<file path="src/rtl/gpio_bank_ctrl_pkg.sv">
// Shared types for the GPIO bank: command opcodes, decoder states and
// the payload-size helper used to derive byte counts from the pin count.
package gpio_bank_ctrl_pkg;

  typedef logic [7:0] byte_t;

  typedef enum logic [7:0] {
    OP_OUT       = 8'h01,
    OP_OE        = 8'h02,
    OP_RISE_MASK = 8'h03,
    OP_FALL_MASK = 8'h04,
    OP_IRQ_CLR   = 8'h05,
    OP_RD_SNAP   = 8'h06,
    OP_ERR_CLR   = 8'h07
  } opcode_t;

  typedef enum logic [1:0] {
    ST_IDLE,
    ST_PAYLOAD,
    ST_EXEC
  } state_t;

  function automatic int nbytes(input int width);
    return (width + 7) / 8;
  endfunction

endpackage

</file>
<file path="src/rtl/gpio_bank_ctrl_if.sv">
// Byte command stream from the deframer plus the read-back FIFO port.
interface gpio_bank_ctrl_if;
  import gpio_bank_ctrl_pkg::*;

  logic  cmd_wr_en;
  byte_t cmd_byte;
  logic  rd_fifo_en;
  byte_t rd_fifo_data;
  logic  rd_fifo_empty;
  logic  rd_fifo_full;

  modport master (
    output cmd_wr_en, cmd_byte, rd_fifo_en,
    input  rd_fifo_data, rd_fifo_empty, rd_fifo_full
  );

  modport slave (
    input  cmd_wr_en, cmd_byte, rd_fifo_en,
    output rd_fifo_data, rd_fifo_empty, rd_fifo_full
  );

endinterface

</file>
<file path="src/rtl/gpio_sync_fifo.sv">
// Synchronous FIFO with registered read data; pointers carry an extra MSB
// so full and empty are distinguished without a separate counter.
module gpio_sync_fifo #(
  parameter int WIDTH = 8,
  parameter int DEPTH = 16
) (
  input  logic             clk,
  input  logic             rst_n,
  input  logic             push,
  input  logic [WIDTH-1:0] push_data,
  input  logic             pop,
  output logic [WIDTH-1:0] rd_data,
  output logic             empty,
  output logic             full,
  output logic             ovf
);

  localparam int AW = $clog2(DEPTH);

  logic [WIDTH-1:0] mem [DEPTH];
  logic [AW:0]      wptr;
  logic [AW:0]      rptr;
  logic             do_push;
  logic             do_pop;

  assign empty   = (wptr == rptr);
  assign full    = (wptr[AW] != rptr[AW]) && (wptr[AW-1:0] == rptr[AW-1:0]);
  assign do_pop  = pop && !empty;
  // A pop in the same cycle frees the slot, so a push on full still lands.
  assign do_push = push && (!full || do_pop);
  assign ovf     = push && !do_push;

  always_ff @(posedge clk or negedge rst_n) begin
    if (!rst_n) begin
      wptr    <= '0;
      rptr    <= '0;
      rd_data <= '0;
    end else begin
      if (do_push) wptr <= wptr + (AW+1)'(1);
      if (do_pop) begin
        rptr    <= rptr + (AW+1)'(1);
        rd_data <= mem[rptr[AW-1:0]];
      end
    end
  end

  always_ff @(posedge clk) begin
    if (do_push) mem[wptr[AW-1:0]] <= push_data;
  end

endmodule

</file>
<file path="src/rtl/gpio_bank_ctrl.sv">
// GPIO bank: byte-command decoder, per-pin OE/OUT and edge masks, synced
// inputs with sticky edge IRQs, and an input snapshot pusher into a byte FIFO.
module gpio_bank_ctrl
  import gpio_bank_ctrl_pkg::*;
#(
  parameter int GPIO_WIDTH = 12,
  parameter int FIFO_DEPTH = 16
) (
  input  logic                  clk1,
  input  logic                  rst_n,
  gpio_bank_ctrl_if.slave       bus,
  input  logic [GPIO_WIDTH-1:0] gpio_in,
  output logic [GPIO_WIDTH-1:0] gpio_oe,
  output logic [GPIO_WIDTH-1:0] gpio_out,
  output logic                  irq,
  output logic                  cmd_err,
  output logic                  rd_ovf
);

  localparam int NBYTES = nbytes(GPIO_WIDTH);
  localparam int SW     = NBYTES * 8;
  localparam int CW     = $clog2(NBYTES + 1);

  state_t                state;
  opcode_t               op;
  logic [SW-1:0]         shreg;
  logic [CW-1:0]         cnt;
  logic [GPIO_WIDTH-1:0] rise_mask;
  logic [GPIO_WIDTH-1:0] fall_mask;
  logic [GPIO_WIDTH-1:0] irq_status;
  logic [GPIO_WIDTH-1:0] sync1;
  logic [GPIO_WIDTH-1:0] sync2;
  logic [GPIO_WIDTH-1:0] prev;
  logic [GPIO_WIDTH-1:0] edges;
  logic [SW-1:0]         shadow;
  logic [CW-1:0]         push_left;
  logic                  push_busy;
  logic                  snap_start;
  logic                  exec_clr;
  logic                  fifo_drop;
  logic                  unused_shreg;

  assign push_busy  = (push_left != '0);
  assign snap_start = (state == ST_IDLE) && bus.cmd_wr_en &&
                      (bus.cmd_byte == OP_RD_SNAP) && !push_busy;
  assign exec_clr   = (state == ST_EXEC) && (op == OP_IRQ_CLR);
  assign edges      = (sync2 & ~prev & rise_mask) | (~sync2 & prev & fall_mask);
  assign unused_shreg = ^shreg;

  always_ff @(posedge clk1 or negedge rst_n) begin
    if (!rst_n) begin
      state     <= ST_IDLE;
      op        <= OP_OUT;
      shreg     <= '0;
      cnt       <= '0;
      gpio_oe   <= '0;
      gpio_out  <= '0;
      rise_mask <= '0;
      fall_mask <= '0;
      cmd_err   <= 1'b0;
      rd_ovf    <= 1'b0;
    end else begin
      case (state)
        ST_IDLE: begin
          if (bus.cmd_wr_en) begin
            case (bus.cmd_byte)
              OP_OUT, OP_OE, OP_RISE_MASK, OP_FALL_MASK, OP_IRQ_CLR: begin
                op    <= opcode_t'(bus.cmd_byte);
                cnt   <= '0;
                state <= ST_PAYLOAD;
              end
              OP_RD_SNAP: if (push_busy) cmd_err <= 1'b1;
              OP_ERR_CLR: begin
                cmd_err <= 1'b0;
                rd_ovf  <= 1'b0;
              end
              default:    cmd_err <= 1'b1;
            endcase
          end
        end
        ST_PAYLOAD: begin
          if (bus.cmd_wr_en) begin
            // LSB byte arrives first, so bytes enter at the top and shift down.
            shreg <= (shreg >> 8) | (SW'(bus.cmd_byte) << (SW - 8));
            if (cnt == CW'(NBYTES - 1)) state <= ST_EXEC;
            else                        cnt   <= cnt + CW'(1);
          end
        end
        ST_EXEC: begin
          case (op)
            OP_OUT:       gpio_out  <= shreg[GPIO_WIDTH-1:0];
            OP_OE:        gpio_oe   <= shreg[GPIO_WIDTH-1:0];
            OP_RISE_MASK: rise_mask <= shreg[GPIO_WIDTH-1:0];
            OP_FALL_MASK: fall_mask <= shreg[GPIO_WIDTH-1:0];
            default:      ;
          endcase
          state <= ST_IDLE;
        end
        default: state <= ST_IDLE;
      endcase
      if (fifo_drop) rd_ovf <= 1'b1;
    end
  end

  always_ff @(posedge clk1 or negedge rst_n) begin
    if (!rst_n) begin
      sync1      <= '0;
      sync2      <= '0;
      prev       <= '0;
      irq_status <= '0;
      irq        <= 1'b0;
    end else begin
      sync1 <= gpio_in;
      sync2 <= sync1;
      prev  <= sync2;
      // New edges are OR-ed after the clear so a same-cycle edge survives.
      if (exec_clr) irq_status <= (irq_status & ~shreg[GPIO_WIDTH-1:0]) | edges;
      else          irq_status <= irq_status | edges;
      irq <= |irq_status;
    end
  end

  always_ff @(posedge clk1 or negedge rst_n) begin
    if (!rst_n) begin
      shadow    <= '0;
      push_left <= '0;
    end else if (snap_start) begin
      shadow    <= SW'(sync2);
      push_left <= CW'(NBYTES);
    end else if (push_busy) begin
      shadow    <= shadow >> 8;
      push_left <= push_left - CW'(1);
    end
  end

  gpio_sync_fifo #(
    .WIDTH (8),
    .DEPTH (FIFO_DEPTH)
  ) u_fifo (
    .clk       (clk1),
    .rst_n     (rst_n),
    .push      (push_busy),
    .push_data (shadow[7:0]),
    .pop       (bus.rd_fifo_en),
    .rd_data   (bus.rd_fifo_data),
    .empty     (bus.rd_fifo_empty),
    .full      (bus.rd_fifo_full),
    .ovf       (fifo_drop)
  );

endmodule

</file>
<file path="src/flat_wrapper.sv">
// flat-port wrapper written by rule: the top's interface ports become plain ports
module gpio_bank_ctrl_flat import gpio_bank_ctrl_pkg::*;
#(
  parameter int GPIO_WIDTH = 12,
  parameter int FIFO_DEPTH = 16
)
  (clk1, rst_n, gpio_in, gpio_oe, gpio_out, irq, cmd_err, rd_ovf, bus_cmd_wr_en, bus_cmd_byte, bus_rd_fifo_en, bus_rd_fifo_data, bus_rd_fifo_empty, bus_rd_fifo_full);
  gpio_bank_ctrl_if bus_i ();
  input  logic clk1;
  input  logic rst_n;
  input  logic [GPIO_WIDTH-1:0] gpio_in;
  output logic [GPIO_WIDTH-1:0] gpio_oe;
  output logic [GPIO_WIDTH-1:0] gpio_out;
  output logic irq;
  output logic cmd_err;
  output logic rd_ovf;
  input wire logic [$bits(bus_i.cmd_wr_en)-1:0] bus_cmd_wr_en;
  input wire logic [$bits(bus_i.cmd_byte)-1:0] bus_cmd_byte;
  input wire logic [$bits(bus_i.rd_fifo_en)-1:0] bus_rd_fifo_en;
  output wire logic [$bits(bus_i.rd_fifo_data)-1:0] bus_rd_fifo_data;
  output wire logic [$bits(bus_i.rd_fifo_empty)-1:0] bus_rd_fifo_empty;
  output wire logic [$bits(bus_i.rd_fifo_full)-1:0] bus_rd_fifo_full;
  assign bus_i.cmd_wr_en = bus_cmd_wr_en;
  assign bus_i.cmd_byte = bus_cmd_byte;
  assign bus_i.rd_fifo_en = bus_rd_fifo_en;
  assign bus_rd_fifo_data = bus_i.rd_fifo_data;
  assign bus_rd_fifo_empty = bus_i.rd_fifo_empty;
  assign bus_rd_fifo_full = bus_i.rd_fifo_full;
  gpio_bank_ctrl #(.GPIO_WIDTH(GPIO_WIDTH), .FIFO_DEPTH(FIFO_DEPTH)) u_core (.clk1(clk1), .rst_n(rst_n), .bus(bus_i), .gpio_in(gpio_in), .gpio_oe(gpio_oe), .gpio_out(gpio_out), .irq(irq), .cmd_err(cmd_err), .rd_ovf(rd_ovf));
endmodule
</file>
<file path="config.mk">
export PLATFORM = ihp-sg13g2
export DESIGN_NAME = gpio_bank_ctrl_flat
export DESIGN_NICKNAME = d
export VERILOG_FILES = /design/src/rtl/gpio_bank_ctrl_pkg.sv /design/src/rtl/gpio_bank_ctrl_if.sv /design/src/rtl/gpio_sync_fifo.sv /design/src/rtl/gpio_bank_ctrl.sv /design/src/flat_wrapper.sv
export SDC_FILE = /design/constraint.sdc
export NUM_CORES = 1
export LEC_CHECK = 0
export ABC_AREA = 0
export BUFFER_PORTS_ARGS = -buffer_cell sg13g2_buf_1
export CORE_MARGIN = 20
export CORE_UTILIZATION = 55
export CTS_CLUSTER_DIAMETER = 30
export DETAILED_ROUTE_END_ITERATION = 12
export GPL_ROUTABILITY_DRIVEN = 0
export PLACE_DENSITY = 0.76
export SYNTH_ARGS = -nofsm -noshare
export SYNTH_HDL_FRONTEND = slang
export SYNTH_SLANG_ARGS = --single-unit
</file>
<file path="constraint.sdc">
create_clock -name clk1 -period 1.4 [get_ports clk1]
set_input_delay 0.14 -clock clk1 [delete_from_list [all_inputs] [get_ports clk1]]
set_output_delay 0.14 -clock clk1 [all_outputs]
set_load 0.01 [all_outputs]
</file>
======== Word level (Yosys, flattened, before mapping) ========
Memory sizes are Yosys's and may differ from the RTL's. A register that Yosys moved wholly into a read port is not among the register bits.
Index checks and enable logic that the tools add are counted.
cells by class
  $add $sub $neg .......................... 4
  multiply operators ...................... 0
  div/mod/pow operators ................... 0
  magnitude comparators ................... 0
  equality and inequality tests ........... 24
  shift operators ......................... 0
  multiplexer cells ....................... 23
  bitwise gates (word level) .............. 13
  reductions and logical operators ........ 33
operator list
  cell                                                 count
  bitwise AND 12 bit                                   5
  equality test 8 x 3 -> 1 bit, second input constant  6
  NOT 12 bit                                           3
  bitwise OR 12 bit                                    3
  equality test 8 x 2 -> 1 bit, second input constant  4
  2-to-1 mux 16 bit                                    2
  2-to-1 mux 2 bit                                     10
  equality test 8 x 1 -> 1 bit, second input constant  2
  bitwise OR 8 x 16 -> 16 bit                          1
  2-to-1 mux 12 bit                                    1
  nonzero test 2 bit                                   6
  OR reduction 12 bit                                  1
  adder 5 x 1 -> 5 bit, second input constant          2
  AND reduction 2 bit                                  5
  logical AND 1 bit                                    8
  != test 2 bit, second input constant                 4
  one-hot mux 2 bit (2 select lines)                   2
  AND reduction 4 bit                                  2
  2-to-1 mux 1 bit                                     7
  AND reduction 3 bit                                  2
  equality test 5 bit                                  1
  zero test 1 bit                                      5
  AND reduction 5 bit                                  1
  OR reduction 5 bit                                   1
  11 further kinds                                     13
word-level totals
  flip-flop bits (word level) ............. 155
  bits in latches ......................... 0
  memory bits (writable) .................. 128
  memory bits (read-only) ................. 0
  input bits .............................. 24
  output and inout port bits .............. 37
  logic and storage cells ................. 117
  memories ................................ 1
memory list
  memory             words  bits a word  read ports  clocked after Yosys merged registers in  wr ports  line                  RTL
  u_core.u_fifo.mem  16     8            1           1                                        1         gpio_sync_fifo.sv:20  logic [WIDTH-1:0] mem [DEPTH];

======== Longest topological paths before layout ========
Gate-level depths: netlist of run 1.
  depth in word-level cells ............... 9
  depth in mapped cells ................... 8

======== Hierarchy ========
From an unflattened synthesis of run 1, not the netlist that was laid out.
second synthesis, totals
  cell total of the unflattened synthesis .. 854
  area, all modules ....................... 22,598.0 µm²
modules (own cells, without submodules)
  module          instances  cells each  area an instance (µm²)  seq. area each (µm²)
  gpio_sync_fifo  1          488         12,745.9                7,152.4
  gpio_bank_ctrl  1          366         9,852.1                 6,907.4

======== Worst setup path before layout of run 1 ========
No wires, ideal clock.
  kind .................................... flip-flop to flip-flop
  start ................................... register u_core.u_fifo.rptr[3]
  end ..................................... memory u_core.u_fifo.mem[15][7]
  library setup time ...................... 122 ps
  arrival time ............................ 1,060 ps
  required time ........................... 1,278 ps
  path slack .............................. 218 ps
  stages on the path, launching flop included .. 9
  path buffers ............................ 3
  period minus slack after synthesis ...... 1,182 ps
  cells stage by stage .................... dfrbpq_1 -> buf_8 -> xor2_1 -> nor4_2 -> a21oi_2 -> buf_4 -> nand4_1 -> buf_8 -> mux2_1
on the way
  cells in the longest elaborated chain, start to end .. 7
  elaborated cells between the ends (all ways) .. 10
  those cells by class .................... eq/ne: 2; mux: 2; reduce/logical: 6
ends and longest elaborated chain
  item                                                               line                                        RTL
  from (decl)                                                        gpio_sync_fifo.sv:22                        logic [AW:0] rptr;
  from (signal assigned)                                             gpio_sync_fifo.sv:41                        rptr <= rptr + (AW+1)'(1);
  equality test 5 bit / equality test 4 bit (equally long branches)  gpio_sync_fifo.sv:26, gpio_sync_fifo.sv:27
  zero test 1 bit / logical AND 1 bit (equally long branches)        gpio_sync_fifo.sv:28, gpio_sync_fifo.sv:27
  logical AND 1 bit / zero test 1 bit (equally long branches)        gpio_sync_fifo.sv:28, gpio_sync_fifo.sv:30
  logical OR 1 bit *                                                 gpio_sync_fifo.sv:30                        assign do_push = push && (!full || do_pop);
  logical AND 1 bit *                                                gpio_sync_fifo.sv:30
  2-to-1 mux 1 bit *                                                 gpio_sync_fifo.sv:48                        if (do_push) mem[wptr[AW-1:0]] <= push_data;
  2-to-1 mux 1 bit (not written as such) *                           gpio_sync_fifo.sv:48
  to (decl)                                                          gpio_sync_fifo.sv:20
Mark *: on every way between the ends. The rest lies on a longest branch, timed or not.

======== Worst setup path after layout of run 1 ========
  start ................................... register u_core.u_fifo.rptr[0]
  end ..................................... output bus_rd_fifo_full
on the way
  cells in the longest elaborated chain, start to end .. 2
ends and longest elaborated chain
  item                 line                  RTL
  equality test 4 bit  gpio_sync_fifo.sv:27  assign full = (wptr[AW] != rptr[AW]) && (wptr[AW-1:0] == rptr[AW-1:0]);
  logical AND 1 bit    gpio_sync_fifo.sv:27
  to (decl)            flat_wrapper.sv:22    output wire logic [$bits(bus_i.rd_fifo_full)-1:0] bus_rd_fifo_full;
No other way between the ends.

==> flow_metrics.env, run 1 <==
export IMPL_place_detailed_hpwl_um=25900
export IMPL_cell_area_after_technology_mapping_mm2=0.0225
export IMPL_cap_viol_max_count=0
export IMPL_worst_setup_path_end_kind="output port"
export IMPL_drcViolationCount=0
export IMPL_antenna_cells_inserted=0
export IMPL_rr_worst_depth=10
export IMPL_num_tap_cells=0
export IMPL_timing_worst_setup_path_type="register to output port"
export IMPL_slew_viol_final=0
export IMPL_die_area_mm2=0.0587
export IMPL_hold_viol_final=0
export IMPL_grt_antenna_before_repair=0
export IMPL_detailedRoute_firstIterationViolations=450
export IMPL_worst_reg_to_reg_setup_slack_ns=-0.02
export IMPL_place_area_mm2=0.0241
export IMPL_count_of_warnings_emitted_by_yosys=1
export IMPL_p_sw_mw=5.52
export IMPL_seq_power_share_pct=42.1
export IMPL_report_final_setup_viol=34
export IMPL_share_comb_of_total_power_pct=10.7
export IMPL_placementRows=52
export IMPL_detail_route_vias_per_cell=5.90
export IMPL_grt_setup_unrepaired="yes"
export IMPL_finalNetCount=1268
export IMPL_firstDrtPassIters=4
export IMPL_syn_avg_cell_area_um2=25.2
export IMPL_proportion_of_total_power_due_to_net_switching_pct=18.5
export IMPL_cts_made_buffers=87
export IMPL_post_layout_minimum_cycle_time_ns=1.43
export IMPL_post_place_ws_ns=0.00419
export IMPL_vias=7625
export IMPL_fin_ws_ns=-0.0262
export IMPL_worstSetupStartpointType="register"
export IMPL_dieWidth_um=242
export IMPL_cts_htree_levels=4
export IMPL_critPathMaxStageDelay_ns=0.19
export IMPL_ctsLongestPathBuffers=3
export IMPL_initial_core_util_pct=56.7
export IMPL_clkSlewWorstSetupHoldPaths_ns=0.02
export IMPL_dp_cells=1124
export IMPL_worstMarginPinSlew_ns=0.338
export IMPL_floorplan_io_pins=61
export IMPL_status="complete, but fails checks"
export IMPL_fmax_mhz=701
export IMPL_crit_slowest_cell="dfrbpq_1"
export IMPL_tritoncts_num_sinks=287
export IMPL_worst_rel_slew_slack_pct=86.5
export IMPL_clock_tree_from_tritoncts="done"
export IMPL_port_buffers=60
export IMPL_vias_in_the_first_global_route=8278
export IMPL_stdcell_count=1292
export IMPL_drive_gt1_share_pct=14.9
export IMPL_cts_root_buf="buf_8"
export IMPL_worst_ep_arrival_time_ns=1.29
export IMPL_vdd_drop_max_v=0.0181
export IMPL_worst_skew_pair_late_latency_ns=0.40
export IMPL_detail_route_wl_per_cell_um=30.0
export IMPL_fin_skew_ns=0.0105
export IMPL_cp_cell_sequence="xor2_1 > nor4_2 > buf_2 > nor2b_2 > buf_2"
export IMPL_p_leak_nw=954
export IMPL_final_cell_area_mm2=0.0294
export IMPL_share_of_the_cycle_needed_by_the_critical_path_after_routing_pct=102
export IMPL_first_pass_grt_wire_length_um=59600
export IMPL_r2r_start="u_core.u_fifo.rptr[0]$_DFFE_PN0P_"
export IMPL_power_density_relative_to_cell_area_mw_per_mm2=1010
export IMPL_postSynthRegisterBits=287
export IMPL_overflow=0
export IMPL_globalRouteTotalUtil_pct=8.85
export IMPL_drtAntennaViolNets=0
export IMPL_worst_path_max_fanout=3
export IMPL_critPathRequiredTime_ns=1.26
export IMPL_failed_checks="max-fanout violations, negative setup slack"
export IMPL_wl_um=38800
export IMPL_core_area_mm2=0.0396
export IMPL_share_clk_of_total_power_pct=47.2
export IMPL_synthCells=891
export IMPL_timing_hold_worst_class="input port to async pin"
export IMPL_worstReg2RegEnd="u_core.u_fifo.mem[7][1]$_DFFE_PP_"
export IMPL_netlist_cell_type_count=32
export IMPL_grt_start_max_net_pins=17
export IMPL_sequential_fraction_of_the_synthesis_area_pct=62.5
export IMPL_dieHeight_um=242
export IMPL_pins_over_their_fanout_limit=1
export IMPL_timing_critical_path_mode_cell="buf_2"
export IMPL_areaGrowthSynthToFinish_pct=30.9
export IMPL_intPower_mw=24.3
==> layout make-up <==
type / instances / area, um2
Fill cell: 1354 / 10200
Clock buffer: 105 / 4570
Inverter: 29 / 158
Timing Repair Buffer: 214 / 2290
Tie cell: 128 / 929
Clock inverter: 32 / 209
Multi-Input combinational cell: 497 / 7230
Sequential cell: 287 / 14100
==> registers in the layout, indices dropped and copies added (netlist names), 2 cells and up <==
register	flops
u_core.u_fifo.rd_data	8
u_core.u_fifo.mem	128
u_core.shadow	12
u_core.fall_mask	12
u_core.gpio_oe	12
u_core.prev	12
u_core.state	2
u_core.shreg	16
u_core.rise_mask	12
u_core.irq_status	12
u_core.u_fifo.rptr	5
u_core.sync2	12
u_core.u_fifo.wptr	5
u_core.push_left	2
u_core.cnt	2
u_core.op	8
u_core.gpio_out	12
u_core.sync1	12
==> worst max-delay path, delay by kind of cell (launching register included) <==
| family | cells | cell delay, ns |
|---|---|---|
| simple gates | 2 | 0.32 |
| xor+xnor | 1 | 0.12 |
| flops | 1 | 0.19 |
| buf+inv | 2 | 0.26 |
==> Yosys cell counts (all sizes together) <==
cell	instances	share of area (%)
dfrbpq	287	63
mux2	200	16
buf	77	4.6
o21ai	51	2.1
nand3	44	1.8
nor2	32	1.0
inv	29	0.70
nand2	29	0.95
mux4	26	4.4
nand3b	19	1.1
a21oi	17	0.71
and2	11	0.44
nand2b	10	0.40
nand4	9	0.44
xnor2	9	0.58
nor2b	8	0.32
a22oi	7	0.34
xor2	6	0.39
nor3	5	0.23
nor4	5	0.34
or2	4	0.16
or4	3	0.19
a21o	2	0.11
tiehi	1	0.032
==> routing by layer <==
| layer | track usage [%] | part of all wire, % | up-vias | wire, um |
|---|---|---|---|---|
| Metal5 | 0 | 0 | - | 0 |
| Metal4 | 0.283 | 3.1 | 0 | 1190 |
| Metal3 | 13.2 | 41 | 142 | 16000 |
| Metal2 | 23.0 | 56 | 3451 | 21700 |
| Metal1 | - | - | 4032 | - |
==> what timing repair did <==
item	4_1_cts	5_1_grt
endpoints found under the hold margin	22	0
setup buffers	3	7
hold buffers	21	0
resized for setup	6	25
pin swaps	2	5
endpoints found under the setup margin	16	73
==> metrics by stage <==
stage	total power, mW	setup TNS [ns]	hold slack (ns)	util [%]
after floorplan	14.9	0	0.172	-
after global placement	15.6	0	0.185	60.8
after detailed placement	15.7	0	0.184	60.8
after CTS	29.9	-0.0342	0.0326	73.8
after global routing	30.6	-7.64	0.0355	74.3
final	29.8	-0.314	0.0713	74.3
==> power groups by stage <==
stage / Combinational [mW] / Sequential, mW / Clock, mW
final: 3.20 / 12.6 / 14.1
after global routing: 3.46 / 12.6 / 14.5
after detailed placement: 3.05 / 12.6 / 0
after floorplan: 2.40 / 12.5 / 0
after global placement: 3.01 / 12.6 / 0
after CTS: 3.16 / 12.6 / 14.1
==> how the worst max path moves through the flow <==
stage                                            from                              endpoint  slack, ns
detailed placement  u_core.u_fifo.rptr[2]$_DFFE_PN0P_  u_core.u_fifo.rd_data[2]$_DFFE_PN0P_      0.004
floorplan           u_core.u_fifo.rptr[3]$_DFFE_PN0P_    u_core.u_fifo.mem[15][7]$_DFFE_PP_       0.22
global placement    u_core.u_fifo.rptr[2]$_DFFE_PN0P_  u_core.u_fifo.rd_data[3]$_DFFE_PN0P_       0.05
global route        u_core.u_fifo.wptr[0]$_DFFE_PN0P_                      bus_rd_fifo_full      -0.13
finish              u_core.u_fifo.rptr[0]$_DFFE_PN0P_                      bus_rd_fifo_full      -0.03
CTS                 u_core.u_fifo.rptr[1]$_DFFE_PN0P_                      bus_rd_fifo_full      -0.03
==> kinds of logic after synthesis <==
family	synth area share (%)
flip-flops	62.5
other	0.0323
buffers and inverters	5.33
AND/OR/NAND/NOR	7.38
AO/OA/AOI/OAI	3.22
multiplexers	20.5
XOR/XNOR	0.968
==> placed cells by master, fill, tap and decap left out, types with 4 or more instances in the layout <==
cell,Yosys,layout
nand4_1,9,9
tiehi,1,128
inv_2,0,16
a22oi_1,7,7
inv_1,29,44
nand2_1,28,28
buf_16,0,97
nor2b_1,8,7
mux2_1,200,200
xnor2_1,9,9
nand2b_1,10,10
buf_4,6,12
nor2_1,31,31
mux4_1,26,26
dfrbpq_1,287,284
buf_8,25,32
buf_2,17,24
and2_1,11,11
buf_1,29,133
o21ai_1,51,51
nor3_1,4,4
nand3b_1,19,19
nand3_1,44,44
dlygate4sd3_1,0,21
a21oi_1,16,16
xor2_1,6,6
(Power assumes the default switching activity.)
==> run 2: changes to the inputs <==
--- a/config.mk
+++ b/config.mk
@@ -5,7 +5,7 @@
 export SDC_FILE = /design/constraint.sdc
 export NUM_CORES = 1
 export LEC_CHECK = 0
-export ABC_AREA = 0
+export ABC_AREA = 1
 export BUFFER_PORTS_ARGS = -buffer_cell sg13g2_buf_1
 export CORE_MARGIN = 20
 export CORE_UTILIZATION = 55
==> run 2 against run 1 <==
Net effect: the run ends with max-fanout violations unresolved; fmax up 7.2%; clock-buffer cell count rose by 7; sequential share of layout area decreased by 2.5 points; register-to-register slack improved by 0.09 ns; critical path depth grew 4; synthesized cell count is 61% higher; global-route usage rose by 1.4 points; non-clock buffer count rose by 33; combinational power up 35%; largest cell class unchanged.
==> flow_metrics.env, run 2 <==
export IMPL_status="complete, but fails checks"
export IMPL_failed_checks="max-fanout violations"
export IMPL_final_cell_area_mm2=0.0311
export IMPL_clkSlewWorstSetupHoldPaths_ns=0.02
export IMPL_first_pass_grt_wire_length_um=74500
export IMPL_floorplan_io_pins=61
export IMPL_hold_viol_final=0
export IMPL_cp_cell_sequence="xnor2_1 > inv_1 > nand3_1 > buf_4 > nand3_1 > buf_1 > nor2b_2 > nand2_2 > nand2_2"
export IMPL_clock_tree_from_tritoncts="done"
export IMPL_count_of_warnings_emitted_by_yosys=1
export IMPL_detail_route_vias_per_cell=5.79
export IMPL_vias=10800
export IMPL_fin_skew_ns=0.00627
export IMPL_core_area_mm2=0.0424
export IMPL_critPathRequiredTime_ns=1.67
export IMPL_worstSetupStartpointType="register"
export IMPL_drive_gt1_share_pct=15.4
export IMPL_areaGrowthSynthToFinish_pct=30.6
export IMPL_worstMarginPinSlew_ns=0.364
export IMPL_slew_viol_final=0
export IMPL_worst_ep_arrival_time_ns=1.60
export IMPL_p_leak_nw=1010
export IMPL_synth_top_cell_area_share_pct=59.1
export IMPL_netlist_cell_type_count=29
export IMPL_timing_hold_worst_class="input port to register"
export IMPL_overflow=0
export IMPL_pins_over_their_fanout_limit=1
export IMPL_post_place_ws_ns=-0.0400
export IMPL_initial_core_util_pct=56.1
export IMPL_vias_in_the_first_global_route=10800
export IMPL_detail_route_wl_per_cell_um=25.6
export IMPL_port_buffers=60
export IMPL_largest_register_ff_count=128
export IMPL_finalNetCount=1826
export IMPL_place_detailed_hpwl_um=32400
export IMPL_fin_ws_ns=0.0696
export IMPL_firstDrtPassIters=6
export IMPL_power_density_relative_to_cell_area_mw_per_mm2=1010
export IMPL_antenna_cells_inserted=0
export IMPL_timing_worst_setup_path_type="register to register"
export IMPL_most_common_cell_after_layout_fill_and_taps_aside="nand2_1"
export IMPL_die_area_mm2=0.0615
export IMPL_syn_avg_cell_area_um2=16.6
export IMPL_post_layout_minimum_cycle_time_ns=1.33
export IMPL_tritoncts_num_sinks=287
export IMPL_grt_start_max_net_pins=17
export IMPL_cap_viol_max_count=0
export IMPL_globalRouteTotalUtil_pct=10.3
export IMPL_postSynthRegisterBits=287
export IMPL_cts_made_buffers=93
export IMPL_cell_area_after_technology_mapping_mm2=0.0238
export IMPL_detailedRoute_firstIterationViolations=733
export IMPL_ctsLongestPathBuffers=3
export IMPL_cp_buffers_inverters=3
export IMPL_synth_top_cells_by_area="dfrbpq_1 (59%), nand2_1 (14%), o21ai_1 (3.9%)"
export IMPL_fmax_mhz=752
export IMPL_post_synth_top_area_cell="dfrbpq_1"
export IMPL_crit_slowest_cell="nor2b_2"
export IMPL_place_area_mm2=0.0254
export IMPL_synthCells=1434
export IMPL_critPathMaxStageDelay_ns=0.24
export IMPL_worst_rel_slew_slack_pct=85.5
export IMPL_cts_htree_levels=4
export IMPL_sequential_fraction_of_the_synthesis_area_pct=59.1
export IMPL_grt_antenna_before_repair=0
export IMPL_cts_root_buf="buf_8"
export IMPL_n_fill_cell=1654
export IMPL_dieWidth_um=248
export IMPL_vdd_drop_max_v=0.0230
export IMPL_wl_um=47600
export IMPL_drcViolationCount=0
export IMPL_leading_post_synthesis_cells_by_instance_count="nand2_1 (467), dfrbpq_1 (287), o21ai_1 (102)"
export IMPL_share_of_the_cycle_needed_by_the_critical_path_after_routing_pct=95.0
export IMPL_layout_common_cells="nand2_1 (467), dfrbpq_1 (287), buf_1 (162)"
export IMPL_num_tap_cells=0
export IMPL_worst_skew_pair_late_latency_ns=0.39
export IMPL_most_used_flip_flop_cell_after_synthesis="dfrbpq_1"
export IMPL_worst_path_max_fanout=8
export IMPL_critical_path_top_delay_family="simple AND/OR/NAND/NOR gates"
export IMPL_drtAntennaViolNets=0
export IMPL_report_final_setup_viol=0
export IMPL_dieHeight_um=248
export IMPL_most_frequently_used_cell_type_in_the_post_synthesis_netlist="nand2_1"
export IMPL_placementRows=54
export IMPL_worst_setup_path_end_kind="register"
[run 2: cell count changes after synthesis, sizes merged, moves of 15 or more]
cell | previous run | this run
a21oi | 17 | 74
buf | 77 | 101
inv | 29 | 77
mux2 | 200 | 0
mux4 | 26 | 0
nand2 | 29 | 537
nand2b | 10 | 63
nand3 | 44 | 79
nand3b | 19 | 2
nor2b | 8 | 23
o21ai | 51 | 102
[run 2: timing repair]
item	CTS	global route
hold endpoints to repair	20	0
pin swaps	7	4
setup endpoints to repair	62	145
setup buffers	13	4
hold buffers	19	0
gates resized for setup	2	18
[run 2: worst register-to-register path, stage by stage (launching register included)]
cell	delay [ns]
dfrbpq_1	0.21
xnor2_1	0.14
inv_1	0.05
nand3_1	0.05
buf_4	0.11
nand3_1	0.14
buf_1	0.13
nor2b_2	0.24
nand2_2	0.10
nand2_2	0.04
[run 2: cells by family after synthesis]
logic type / after synthesis / synth area share, %
AND/OR/NAND/NOR: 771 / 26.6
flip-flops: 287 / 59.1
AO/OA/AOI/OAI: 185 / 7.14
buffers and inverters: 178 / 6.47
XOR/XNOR: 12 / 0.732
other: 1 / 0.0305
[run 2: report_power, final]
| group | total, mW | switching [mW] | internal, mW |
|---|---|---|---|
| registers | 12.3 | 0.258 | 12.0 |
| clock network | 14.8 | 3.77 | 11.1 |
| logic | 4.31 | 2.71 | 1.60 |
| total | 31.4 | 6.73 | 24.7 |
[run 2: area by class of cell]
cell class | instances | area (um2) | area share [%]
clock inverters | 43 | 272 | 0.875
inverters | 77 | 430 | 1.38
clock buffers | 112 | 4820 | 15.5
repair buffers | 247 | 2350 | 7.56
multi-input cells | 968 | 8230 | 26.5
tie cells | 128 | 929 | 2.99
flip-flops and latches | 287 | 14100 | 45.2
[run 2: routing by layer]
layer | wire (um) | share of wire, % | vias to the layer above | global-route usage, %
Metal5 | 47 | 0.099 | - | 0
Metal4 | 2180 | 4.6 | 4 | 0.305
Metal3 | 19800 | 42 | 361 | 15.1
Metal2 | 25600 | 54 | 4932 | 27.1
Metal1 | - | - | 5476 | -
[run 2: stage by stage]
| step | setup TNS [ns] | hold WS (ns) | utilization [%] | instances | power (mW) |
|---|---|---|---|---|---|
| 3_3_place_gp | -0.0142 | 0.185 | 59.9 | 1673 | 16.3 |
| 3_5_place_dp | -0.244 | 0.184 | 59.9 | 1673 | 16.4 |
| 2_1_floorplan | 0 | 0.172 | - | 1561 | 15.1 |
| 5_1_grt | -0.0448 | 0.0368 | 73.3 | 1862 | 32.3 |
| 4_1_cts | 0 | 0.00288 | 73.0 | 1858 | 31.3 |
| 6_report | 0 | 0.0334 | 73.3 | 1862 | 31.4 |
[run 2: final timing paths]
check,from,endpoint,slack (ns),cells past startpoint
worst min register to register,u_core.sync1[8]$_DFF_PN0_,u_core.sync2[8]$_DFF_PN0_,0.19,0
worst max-delay path,u_core.u_fifo.rptr[4]$_DFFE_PN0P_,u_core.u_fifo.mem[12][0]$_DFFE_PP_,0.07,9
min in group asynchronous,rst_n,u_core.irq_status[0]$_DFF_PN0_,0.21,2
max in group asynchronous,rst_n,u_core.prev[2]$_DFF_PN0_,0.85,3
worst max register to register,u_core.u_fifo.rptr[4]$_DFFE_PN0P_,u_core.u_fifo.mem[12][0]$_DFFE_PP_,0.07,9
worst min-delay path,bus_cmd_byte[0],u_core.shreg[8]$_DFFE_PN0P_,0.03,3
==> run 3: changes to the inputs <==
--- a/config.mk
+++ b/config.mk
@@ -6,13 +6,14 @@
 export NUM_CORES = 1
 export LEC_CHECK = 0
 export ABC_AREA = 1
+export ABC_CLOCK_PERIOD_IN_PS = 1400
 export BUFFER_PORTS_ARGS = -buffer_cell sg13g2_buf_1
 export CORE_MARGIN = 20
 export CORE_UTILIZATION = 55
 export CTS_CLUSTER_DIAMETER = 30
 export DETAILED_ROUTE_END_ITERATION = 12
 export GPL_ROUTABILITY_DRIVEN = 0
-export PLACE_DENSITY = 0.76
+export PLACE_DENSITY = 0.78
 export SYNTH_ARGS = -nofsm -noshare
 export SYNTH_HDL_FRONTEND = slang
 export SYNTH_SLANG_ARGS = --single-unit
==> run 3 against run 2 <==
Net effect: the flow still finishes with violations (max-fanout violations); hold slack gained 0.033 ns; clock skew grew 0.0028 ns; clock-buffer cell count grew 5; final cell count grew 0.64%; non-clock buffer count grew 20; critical path type unchanged; largest cell class unchanged.
==> flow_metrics.env, run 3 (synthesis results as in run 2) <==
export IMPL_status="complete, but fails checks"
export IMPL_failed_checks="max-fanout violations"
export IMPL_port_buffers=60
export IMPL_antenna_cells_inserted=0
export IMPL_pins_over_their_fanout_limit=1
export IMPL_worstMarginPinSlew_ns=0.349
export IMPL_grt_start_max_net_pins=17
export IMPL_overflow=0
export IMPL_placementRows=54
export IMPL_drcViolationCount=0
export IMPL_floorplan_io_pins=61
export IMPL_worst_path_max_fanout=8
export IMPL_finalNetCount=1846
export IMPL_worstSetupStartpointType="register"
export IMPL_fin_ws_ns=0.0402
export IMPL_design_power_total_mw=31.9
export IMPL_drtAntennaViolNets=0
export IMPL_fin_worst_hold_slack_ns=0.0668
export IMPL_grt_antenna_before_repair=0
export IMPL_firstDrtPassIters=5
export IMPL_vdd_drop_max_v=0.0206
export IMPL_share_of_the_cycle_needed_by_the_critical_path_after_routing_pct=97.1
export IMPL_die_area_mm2=0.0615
export IMPL_cts_made_buffers=93
export IMPL_detailedRoute_firstIterationViolations=751
export IMPL_initial_core_util_pct=56.1
export IMPL_tritoncts_num_sinks=287
export IMPL_worst_rel_slew_slack_pct=86.1
export IMPL_globalRouteTotalUtil_pct=10.6
export IMPL_layout_common_cells="nand2_1 (435), dfrbpq_1 (285), buf_1 (174)"
export IMPL_timing_hold_worst_class="input port to register"
export IMPL_place_detailed_hpwl_um=32900
export IMPL_cap_viol_max_count=0
export IMPL_ctsLongestPathBuffers=3
export IMPL_slew_viol_final=0
export IMPL_detail_route_vias_per_cell=5.92
export IMPL_register_area_mm2=0.0141
export IMPL_p_leak_nw=985
export IMPL_wl_um=50500
export IMPL_most_common_cell_after_layout_fill_and_taps_aside="nand2_1"
export IMPL_hold_viol_final=0
export IMPL_power_density_relative_to_cell_area_mw_per_mm2=1010
export IMPL_multi_input_area_mm2=0.00833
export IMPL_worst_ep_arrival_time_ns=1.62
export IMPL_worst_skew_pair_late_latency_ns=0.40
export IMPL_post_place_ws_ns=0.00291
export IMPL_critPathRequiredTime_ns=1.67
export IMPL_timing_worst_setup_path_type="register to register"
export IMPL_vias_in_the_first_global_route=10800
export IMPL_first_pass_grt_wire_length_um=76400
export IMPL_n_fill_cell=1646
export IMPL_detail_route_wl_per_cell_um=26.9
export IMPL_vias=11100
export IMPL_dieHeight_um=248
export IMPL_cts_root_buf="buf_8"
export IMPL_cts_htree_levels=4
export IMPL_fmax_mhz=735
export IMPL_fin_skew_ns=0.00912
export IMPL_post_layout_minimum_cycle_time_ns=1.36
export IMPL_clkSlewWorstSetupHoldPaths_ns=0.02
export IMPL_drive_gt1_share_pct=17.5
export IMPL_report_final_setup_viol=0
export IMPL_core_area_mm2=0.0424
export IMPL_dieWidth_um=248
export IMPL_clock_tree_from_tritoncts="done"
export IMPL_areaGrowthSynthToFinish_pct=32.2
export IMPL_grt_setup_unrepaired="yes"
export IMPL_num_tap_cells=0
export IMPL_largest_register_ff_count=128
export IMPL_worst_setup_path_end_kind="register"
## run 3: changes by cell type in the layout (fill, tap and decap cells not counted), sizes merged
| cell | previous run | this run |
|---|---|---|
| inv | 120 | 107 |
| buf | 340 | 365 |
## run 3: worst max-delay path, cell delays in order (launching register included)
cell      delay (ns)
dfrbpq_2        0.19
xnor2_1         0.12
nand2_2         0.09
nor2_2          0.09
nand3_1         0.11
buf_4           0.11
nand3_1         0.04
buf_2           0.11
nor2b_1         0.04
buf_1           0.16
nand2_1         0.08
nand2_1         0.09
## run 3: repair_timing
action,4_1_cts,5_1_grt
endpoints found under the hold margin,20,0
setup buffers,7,24
setup endpoints to repair,10,145
pin swaps,4,11
gates resized for setup,2,64
hold buffers,19,0
## run 3: layout make-up
type	instances	share of cell area (%)
clock buffers	117	15.8
clock inverters	30	0.611
inverters	77	1.38
multi-input cells	968	26.5
flip-flops and latches	287	44.7
tie cells	128	2.95
repair buffers	267	8.11
## run 3: per-stage QoR
stage                     instances  setup TNS, ns  cell area [um2]  utilization, %
after global placement         1691              0            25500            60.2
after floorplan                1561              0            24700               -
after detailed placement       1691              0            25500            60.2
after CTS                      1861              0            31100            73.2
after global routing           1874         -0.293            31500            74.2
final                          1874              0            31500            74.2
## run 3: worst paths after layout
kind | from | end | slack, ns | cells past startpoint
hold / removal | bus_cmd_byte[0] | u_core.shreg[8]$_DFFE_PN0P_ | 0.07 | 3
setup reg to reg | u_core.u_fifo.wptr[2]$_DFFE_PN0P_ | u_core.u_fifo.mem[11][2]$_DFFE_PP_ | 0.04 | 11
setup / recovery | u_core.u_fifo.wptr[2]$_DFFE_PN0P_ | u_core.u_fifo.mem[11][2]$_DFFE_PP_ | 0.04 | 11
hold reg to reg | u_core.sync1[1]$_DFF_PN0_ | u_core.sync2[1]$_DFF_PN0_ | 0.19 | 0
max in group asynchronous | rst_n | u_core.shreg[6]$_DFFE_PN0P_ | 0.81 | 3
min in group asynchronous | rst_n | u_core.sync1[5]$_DFF_PN0_ | 0.09 | 1
## run 3: where the power goes
group	switching (mW)	internal (mW)
clock	3.79	11.3
sequential	0.269	12.0
combinational	2.86	1.60
## run 3: per-layer routing
metal   up-vias  share of wire (%)  GRT usage, %  wire, um
Metal4        0                6.7         0.696      3400
Metal3      457                 39          14.9     19800
Metal2     5155                 54          28.3     27300
Metal1     5489                  -             -         -
Metal5        -                  0             0         0
